File: src/rtl/step_gen.sv
`default_nettype none
// ============================================================================
// Module      : step_gen
// Description : Eight-channel step/direction generator. A tick walks channels
//               0..7 through one shared 64-bit accumulator adder.
// Revision    : 1.0 - initial release
// ============================================================================
module step_gen #(
    parameter int SPEED_BITS = 64,
    parameter int STEP_BIT   = 32,
    parameter int PULSE_LEN  = 8,
    parameter int DIR_SETUP  = 4
) (
    input  logic                         clk,
    input  logic                         rst,
    input  logic                         tick,
    input  logic signed [SPEED_BITS-1:0] speed_0,
    input  logic signed [SPEED_BITS-1:0] speed_1,
    input  logic signed [SPEED_BITS-1:0] speed_2,
    input  logic signed [SPEED_BITS-1:0] speed_3,
    input  logic signed [SPEED_BITS-1:0] speed_4,
    input  logic signed [SPEED_BITS-1:0] speed_5,
    input  logic signed [SPEED_BITS-1:0] speed_6,
    input  logic signed [SPEED_BITS-1:0] speed_7,
    input  logic [7:0]                   enable,
    input  logic [7:0]                   err_clr,
    input  logic [2:0]                   pos_sel,
    output logic                         busy,
    output logic                         done,
    output logic [7:0]                   step,
    output logic [7:0]                   dir,
    output logic [7:0]                   step_err,
    output logic                         overrun,
    output logic signed [31:0]           pos_out
);

    localparam logic [0:0] c_st_idle  = 1'b0;
    localparam logic [0:0] c_st_sweep = 1'b1;

    localparam logic [1:0] c_ph_idle  = 2'd0;
    localparam logic [1:0] c_ph_setup = 2'd1;
    localparam logic [1:0] c_ph_pulse = 2'd2;

    localparam int c_tmax = (PULSE_LEN > DIR_SETUP) ? PULSE_LEN : DIR_SETUP;
    localparam int c_tw   = $clog2(c_tmax + 1);

    localparam logic signed [63:0] c_sat_max = (64'sd1 <<< STEP_BIT) - 64'sd1;

    logic [0:0]          r_state;
    logic [0:0]          w_state_nxt;
    logic [2:0]          r_ch;
    logic                r_done;
    logic                r_overrun;
    logic                w_proc;
    logic                w_last;
    logic                w_ovr_set;

    logic [63:0]         r_acc   [8];
    logic signed [31:0]  r_pos   [8];
    logic [1:0]          r_phase [8];
    logic [c_tw-1:0]     r_timer [8];
    logic [7:0]          r_step;
    logic [7:0]          r_dir;
    logic [7:0]          r_step_err;
    logic signed [31:0]  r_pos_out;

    logic signed [SPEED_BITS-1:0] w_spd;
    logic signed [63:0]  w_spd_ext;
    logic signed [63:0]  w_s;
    logic [63:0]         w_acc_old;
    logic [63:0]         w_acc_new;
    logic                w_req;
    logic                w_req_dir;
    logic [7:0]          w_hit;

    // ---------------------------------------------------------------- sequencer
    always_ff @(posedge clk or posedge rst) begin
        if (rst) begin
            r_state <= c_st_idle;
        end else begin
            r_state <= w_state_nxt;
        end
    end

    always_comb begin
        w_state_nxt = r_state;
        case (r_state)
            c_st_idle:  if (tick) w_state_nxt = c_st_sweep;
            c_st_sweep: if (r_ch == 3'd7) w_state_nxt = c_st_idle;
            default:    w_state_nxt = c_st_idle;
        endcase
    end

    always_comb begin
        w_proc    = (r_state == c_st_sweep);
        w_last    = w_proc && (r_ch == 3'd7);
        w_ovr_set = w_proc && tick;
    end

    always_ff @(posedge clk or posedge rst) begin
        if (rst) begin
            r_ch      <= 3'd0;
            r_done    <= 1'b0;
            r_overrun <= 1'b0;
        end else begin
            r_done    <= w_last;
            r_overrun <= r_overrun | w_ovr_set;
            if (w_proc) begin
                r_ch <= r_ch + 3'd1;
            end else if (tick) begin
                r_ch <= 3'd0;
            end
        end
    end

    // ----------------------------------------------------- shared datapath
    always_comb begin
        w_spd = speed_0;
        case (r_ch)
            3'd1:    w_spd = speed_1;
            3'd2:    w_spd = speed_2;
            3'd3:    w_spd = speed_3;
            3'd4:    w_spd = speed_4;
            3'd5:    w_spd = speed_5;
            3'd6:    w_spd = speed_6;
            3'd7:    w_spd = speed_7;
            default: w_spd = speed_0;
        endcase
    end

    assign w_spd_ext = 64'(w_spd);

    // Saturation keeps |s| below one step period, so bit STEP_BIT can toggle
    // at most once per sweep.
    always_comb begin
        if (w_spd_ext > c_sat_max) begin
            w_s = c_sat_max;
        end else if (w_spd_ext < -c_sat_max) begin
            w_s = -c_sat_max;
        end else begin
            w_s = w_spd_ext;
        end
        w_acc_old = r_acc[r_ch];
        w_acc_new = w_acc_old + w_s;
        w_req     = w_proc && enable[r_ch] && (w_s != 64'sd0) &&
                    (w_acc_new[STEP_BIT] != w_acc_old[STEP_BIT]);
        w_req_dir = ~w_s[63];
        for (int i = 0; i < 8; i++) begin
            w_hit[i] = w_req && (r_ch == 3'(i));
        end
    end

    // ------------------------------------------------------ channel state
    always_ff @(posedge clk or posedge rst) begin
        if (rst) begin
            for (int i = 0; i < 8; i++) begin
                r_acc[i]   <= '0;
                r_pos[i]   <= '0;
                r_phase[i] <= c_ph_idle;
                r_timer[i] <= '0;
            end
            r_step     <= '0;
            r_dir      <= '0;
            r_step_err <= '0;
        end else begin
            for (int i = 0; i < 8; i++) begin
                if (w_proc && (r_ch == 3'(i))) begin
                    r_acc[i] <= w_acc_new;
                end
                if (w_hit[i]) begin
                    r_pos[i] <= w_req_dir ? r_pos[i] + 32'sd1 : r_pos[i] - 32'sd1;
                end

                case (r_phase[i])
                    c_ph_idle: begin
                        if (w_hit[i]) begin
                            r_dir[i] <= w_req_dir;
                            if ((w_req_dir != r_dir[i]) && (DIR_SETUP != 0)) begin
                                r_phase[i] <= c_ph_setup;
                                r_timer[i] <= c_tw'(DIR_SETUP - 1);
                            end else begin
                                r_phase[i] <= c_ph_pulse;
                                r_step[i]  <= 1'b1;
                                r_timer[i] <= c_tw'(PULSE_LEN - 1);
                            end
                        end
                    end
                    c_ph_setup: begin
                        if (r_timer[i] == '0) begin
                            r_phase[i] <= c_ph_pulse;
                            r_step[i]  <= 1'b1;
                            r_timer[i] <= c_tw'(PULSE_LEN - 1);
                        end else begin
                            r_timer[i] <= r_timer[i] - 1'b1;
                        end
                    end
                    c_ph_pulse: begin
                        if (r_timer[i] == '0) begin
                            r_phase[i] <= c_ph_idle;
                            r_step[i]  <= 1'b0;
                        end else begin
                            r_timer[i] <= r_timer[i] - 1'b1;
                        end
                    end
                    default: begin
                        r_phase[i] <= c_ph_idle;
                        r_step[i]  <= 1'b0;
                    end
                endcase

                // A new drop outranks a same-cycle clear.
                if (w_hit[i] && (r_phase[i] != c_ph_idle)) begin
                    r_step_err[i] <= 1'b1;
                end else if (err_clr[i]) begin
                    r_step_err[i] <= 1'b0;
                end
            end
        end
    end

    always_ff @(posedge clk or posedge rst) begin
        if (rst) begin
            r_pos_out <= '0;
        end else begin
            r_pos_out <= r_pos[pos_sel];
        end
    end

    assign busy     = (r_state == c_st_sweep);
    assign done     = r_done;
    assign step     = r_step;
    assign dir      = r_dir;
    assign step_err = r_step_err;
    assign overrun  = r_overrun;
    assign pos_out  = r_pos_out;

endmodule
`default_nettype wire

File: config.mk
export PLATFORM = ihp-sg13g2
export DESIGN_NAME = step_gen
export DESIGN_NICKNAME = d
export VERILOG_FILES = /design/src/rtl/step_gen.sv
export SDC_FILE = /design/constraint.sdc
export NUM_CORES = 2
export LEC_CHECK = 0
export BUFFER_PORTS_ARGS = -buffer_cell sg13g2_buf_2
export CORE_UTILIZATION = 60
export DETAILED_ROUTE_END_ITERATION = 8
export MAX_ROUTING_LAYER = Metal4
export PLACE_DENSITY = 0.94
export RECOVER_POWER = 25
export SLEW_MARGIN = 20
export SYNTH_ARGS = -nofsm -noshare
export SYNTH_HDL_FRONTEND = slang
export SYNTH_SLANG_ARGS = --single-unit
File: constraint.sdc
create_clock -name clk -period 15.2 [get_ports clk]
set_clock_uncertainty 0.2 [all_clocks]
set_input_delay 0 -clock clk [delete_from_list [all_inputs] [get_ports clk]]
set_output_delay 0 -clock clk [all_outputs]
set_load 0.005 [all_outputs]
; ---- After elaboration in Yosys (flattened, before gate mapping)
; Index checks and enable logic that the tools add are counted.
; Widths: inputs -> output; s select.
[op_classes]
div_mod_pow = 0
eq_ne = 72
n_shift = 0
magnitude_cmp = 5
n_mux = 160
mul = 0
n_bitwise = 5
addsub = 26
n_reduce_logical = 103
[op_table]
columns = cell, n
row1 = $pmux 64 s7, 1
row2 = $mux 32, 10
row3 = $add 32x2->32 const B, 8
row4 = $mux 64, 4
row5 = $sub 32x2->32 const B, 8
row6 = $bmux 64 s3, 1
row7 = $bmux 32 s3, 1
row8 = $mux 4, 24
row9 = $pmux 4 s3, 8
row10 = $ne 2x2->1 const B, 40
row11 = $add 64x64->64, 1
row12 = $gt 64x33->1 const B, 1
row13 = $lt 64x33->1 const B, 1
row14 = $mux 2, 32
row15 = $reduce_bool 64->1, 1
row16 = $mux 1, 51
row17 = $pmux 2 s3, 8
row18 = $reduce_and 3->1, 16
row19 = $reduce_bool 2->1, 17
row20 = $logic_not 4->1, 8
row21 = $reduce_and 4->1, 8
row22 = $sub 4x1->4 const B, 8
row23 = $mux 3, 10
row24 = $logic_and 1x1->1, 28
row25 = other kinds (19), 76
[word_totals]
mem_bits_rw = 0
mem_count = 0
input_bits = 534
ff_bits = 878
latchBits = 0
romBits = 0

; ---- Longest topological paths before layout
[logic_depth]
word_depth = 11
ltp_mapped = 33
depth_no_buf = 19

; ---- Least setup slack after synthesis
; OpenSTA, ideal clock, no wires.
[synth_path]
path_kind = reg2reg
start = register r_ch[2]
end = register r_phase[1] (netlist name)
required_time_ps = 14862
path_stages_with_launch = 30
arrival_ps = 3637
path_buffers = 10
period_less_slack_ps = 3976
slack_ps = 11224
cell_sequence = dfrbpq_1 -> buf_8 -> buf_16 -> buf_8 -> mux2_1 -> a221oi_1 -> o21ai_1 -> nor4_2 -> nand4_1 -> nor4_1 -> buf_2 -> o21ai_1 -> buf_8 -> buf_8 -> a21oi_1 -> xor2_1 -> nor4_2 -> nor2_1 -> o21ai_1 -> nand4_1 -> buf_4 -> or3_1 -> a221oi_1 -> mux2_2 -> buf_16 -> buf_16 -> a21o_1 -> buf_4 -> or2_2 -> a221oi_1
[synth_between]
elab_chain_cells = 11
word_cells_on_any_way = 32
classes_between = add/sub (1) / order compare (2) / eq/ne (10) / mux (11) / bitwise (2) / reduce/logical (6)
[synth_rtl]
columns = element, line
row1 = start: declaration, 51  ; logic [2:0] r_ch;
row2 = start signal: assignment, 109  ; r_ch <= r_ch + 3'd1;
row3 = "$eq 3x3->1, or another cell as far along", "119, 149"
row4 = $pmux 64 s7, 119  ; case (r_ch)
row5 = $lt 64x33->1, 138  ; end else if (w_spd_ext < -c_sat_max) begin
row6 = $mux 64, 138
row7 = $mux 64, 136  ; if (w_spd_ext > c_sat_max) begin
row8 = $add 64x64->64 or $reduce_bool 64->1 (tied branches), "144, 145"
row9 = $ne 1x1->1 or $logic_and 1x1->1 (tied branches), "146, 145"
row10 = $logic_and 1x1->1, 145  ; w_req = w_proc && enable[r_ch] && (w_s != 64'sd0) &&
row11 = $logic_and 1x1->1, 149  ; w_hit[i] = w_req && (r_ch == 3'(i));
row12 = $ne 2x2->1 (no line), n/a
row13 = $reduce_and 3->1 (no line), n/a
row14 = end signal: indexed assignment, 159  ; r_phase[i] <= c_ph_idle;
row15 = end signal: indexed assignment, 179  ; r_phase[i] <= c_ph_setup;
row16 = end signal: indexed assignment, 182  ; r_phase[i] <= c_ph_pulse;
row17 = end: declaration, 60  ; logic [1:0] r_phase [8];
; Several ways; a longest one is shown, not always the timed one. The select of a mux whose other input is x is not followed.
; A chain may end at the register's enable or synchronous reset.

; ---- Worst setup path in the final report
[layout_path]
start = register r_ch[2]
end = register r_pos[161] (netlist name)
[layout_between]
elab_chain_cells = 9
word_cells_on_any_way = 26
classes_between = add/sub (1) / order compare (2) / eq/ne (8) / mux (9) / bitwise (1) / reduce/logical (5)
[layout_rtl]
columns = element, line
row1 = "$eq 3x3->1, or another cell as far along", 119
row2 = $pmux 64 s7, 119
row3 = $lt 64x33->1, 138
row4 = $mux 64, 138
row5 = $mux 64, 136
row6 = $add 64x64->64 or $reduce_bool 64->1 (tied branches), "144, 145"
row7 = $ne 1x1->1 or $logic_and 1x1->1 (tied branches), "146, 145"
row8 = $logic_and 1x1->1, 145
row9 = $logic_and 1x1->1, 149
row10 = end signal: indexed assignment, 171  ; r_pos[i] <= w_req_dir ? r_pos[i] + 32'sd1 : r_pos[i] - 32'sd1;
row11 = end: declaration, 59  ; logic signed [31:0] r_pos [8];
; Several ways; a longest one is shown, not always the timed one. The select of a mux whose other input is x is not followed.

==> summary.txt <==
Global route
  • First-pass GRT wire length: 311000 um
  • Pin count of the biggest net entering global routing: 17
  • GRT Metal4 Usage: 1.68%
  • Initial antenna violation count: 0
  • Metal3 Usage GRT: 24.4%
  • GRT Total Usage: 22.6%
  • Most Used Layer, Global Route: Metal2
  • Final global-route overflow total: 0
  • Vias in the first global route: 39000
  • Metal2 usage: 41.4%

Clock tree
  • Clock-pin slew on the worst setup and hold paths: 0.03 ns
  • Max Root-Sink Buffers: 3
  • Clock sink total: 622
  • Clk Tree Root Cell: buf_16
  • TritonCTS Buffers: 95
  • Number of buffers added for setup after CTS: 0
  • Cts hold-fix bufs: 20
  • H-tree depth: 4
  • CTS resizes: 0
  • CTS tree: done
  • Clock latency on the worst-skew pair: 0.34 ns

Placed design
  • Gpl congestion: 0.873
  • Post-DP HPWL: 159000 um
  • Worst slack, placed: 8.14 ns
  • Placed instance count: 5072
  • IO buf count: 592

Yosys
  • Cells after Synth: 4739
  • Syn avg cell area: 17.0 um^2
  • Post-Syn Nets: 5273
  • Warnings, synthesis: 1
  • Library cells used by synthesis: 42
  • Yosys reg bits: 622
  • Post-synthesis sequential area ratio: 37.8%
  • Post-synth design cell area: 0.0806 mm^2

Critical path
  • Worst Path Required: 15.20 ns
  • Worst path most repeated cell: buf_1
  • Crit path max fanout: 8
  • Crit-path leading delay family: buffers and inverters
  • Crit end category: flop
  • Max incr delay on CP: 0.36 ns
  • Critical Path Slowest Stage Cell: buf_1
  • Startpoint type of the worst setup path: flop
  • CP arrival: 7.56 ns
  • Buffers & Inverters on Critical Path: 15
  • WS Path Type: flop to flop

Outcome
  • Outcome: finished, violations left
  • Failing checks: max-fanout violations

STA
  • Number of max-fanout violations in the final report: 1
  • Least-Margin Pin Slew: 1.03 ns
  • Max-slew violations: 0
  • Setup TNS: 0 ns
  • Fin. Hold Viols: 0
  • Period utilization: 49.7%
  • RSZ-0062 raised after global routing: false
  • Setup-failing EPs final: 0
  • PnR worst setup slack: 7.64 ns
  • Slew margin rel.: 58.8%
  • Hold slack: 0.0532 ns
  • Final Critical Period: 7.56 ns
  • Highest Clock Rate: 132 MHz

Route
  • DR WL Metal4: 25500 um
  • Wl on Metal2: 96000 um
  • WL/cell: 40.6 um
  • Metal3 wire length: 89300 um
  • Iteration-0 DRC Markers: 4873
  • DR DRC count: 0
  • Final WL: 211000 um
  • Pre-Repair DR Iteration Count: 5
  • Vias per cell: 8.03
  • DR vias: 41700
  • Antenna-violating nets left: 0

Finish
  • Most frequent cells in the layout: dfrbpq_1, buf_2, buf_1
  • Final std cells w/o fill: 5191
  • Share of layout cells above drive strength 1: 12.9%
  • Leading cell type in the layout, fill and taps excluded: dfrbpq_1
  • Nets@finish: 5724
  • # fillers: 5687
  • Layout area overhead: 7.08%
  • ANT cells: 0

Die
  • N_taps: 0
  • Initial Util: 60.7%
  • FP Rows: 96
  • Chip width: 402 um
  • Die area: 0.161 mm^2
  • IO Count: 593
  • Core footprint: 0.133 mm^2
  • Die Ht: 402 um

Worst hold path
  • Hold crit path type: primary input to flop

Job
  • # Max-Cap Violations: 0
[synthesized netlist by cell type (all sizes together)]
cell type	number	area share (%)
a221oi	66	1.2
and4	42	0.76
nor2	223	2.0
mux2	387	8.7
or2	52	0.59
xnor2	326	5.9
inv	119	0.82
and2	116	1.3
nor2b	69	0.78
xor2	47	0.85
nand2b	84	0.95
dfrbpq	622	38
a21oi	184	2.2
nand3b	51	0.80
nand4	65	0.88
or3	17	0.27
buf	720	9.5
mux4	191	9.0
nor4	94	1.4
or4	22	0.40
nor3	132	1.5
nand3	107	1.2
a21o	65	1.0
a22oi	96	1.3
and3	64	1.0
nand2	374	3.4
o21ai	404	4.5
[final cells by class]
cell class              instances  area [um^2]  area share (%)
clock buffers                  97         4400            5.10
clock inverters                 1         7.26         0.00841
inverters                     119          662           0.767
multi-input cells            3278        41900            48.5
flip-flops and latches        622        30500            35.3
repair buffers               1074         8950            10.4
[state kept, by name, indices dropped and copies added, names as in the netlist]
register	flops
r_acc	256
r_pos	256
pos_out	32
r_timer	32
r_phase	16
dir	8
step	8
step_err	8
r_ch	3
busy	1
done	1
overrun	1
[layer usage]
metal   share of wire, %  vias to the layer above
Metal4                12                        0
Metal5                 0                        -
Metal1                 -                    18000
Metal3                42                     3773
Metal2                46                    19900
[per-stage QoR]
step	instance area (um^2)	util, %
2_1_floorplan	80600	-
3_3_place_gp	81700	61.5
3_5_place_dp	81700	61.5
4_1_cts	86400	65.0
5_1_grt	86300	65.0
6_report	86300	65.0
[cells by family (layout without fill, tap and decap cells)]
group,count (synthesis),count (layout),synth area share [%]
simple gates,1512,1512,17.3
compound gates,815,815,10.2
buf+inv,839,1291,10.3
flops,622,622,37.8
mux,578,578,17.7
xor+xnor,373,373,6.71
[worst min-delay path: stages]
cell and delay (ns):
dlygate4sd3_1 0.34, buf_2 0.07, nand2b_1 0.08, o21ai_1 0.05
[path summary, 6_finish.rpt]
kind / cells past startpoint / from / slack, ns / end
worst min register to register: 2 / r_timer[23]$_DFFE_PP0P_ / 0.07 / r_timer[23]$_DFFE_PP0P_
worst min-delay path: 4 / err_clr[5] / 0.05 / step_err[5]$_DFFE_PP0P_
worst max register to register: 33 / r_ch[2]$_DFFE_PP0P_ / 7.64 / r_pos[161]$_DFFE_PP0P_
min in group asynchronous: 3 / rst / 0.11 / step_err[2]$_DFFE_PP0P_
max in group asynchronous: 12 / rst / 12.33 / r_acc[79]$_DFFE_PP0P_
worst max-delay path: 33 / r_ch[2]$_DFFE_PP0P_ / 7.64 / r_pos[161]$_DFFE_PP0P_
Power is not shown: default switching activity piles up to over one toggle a cycle in this logic, so the estimate is an artifact.
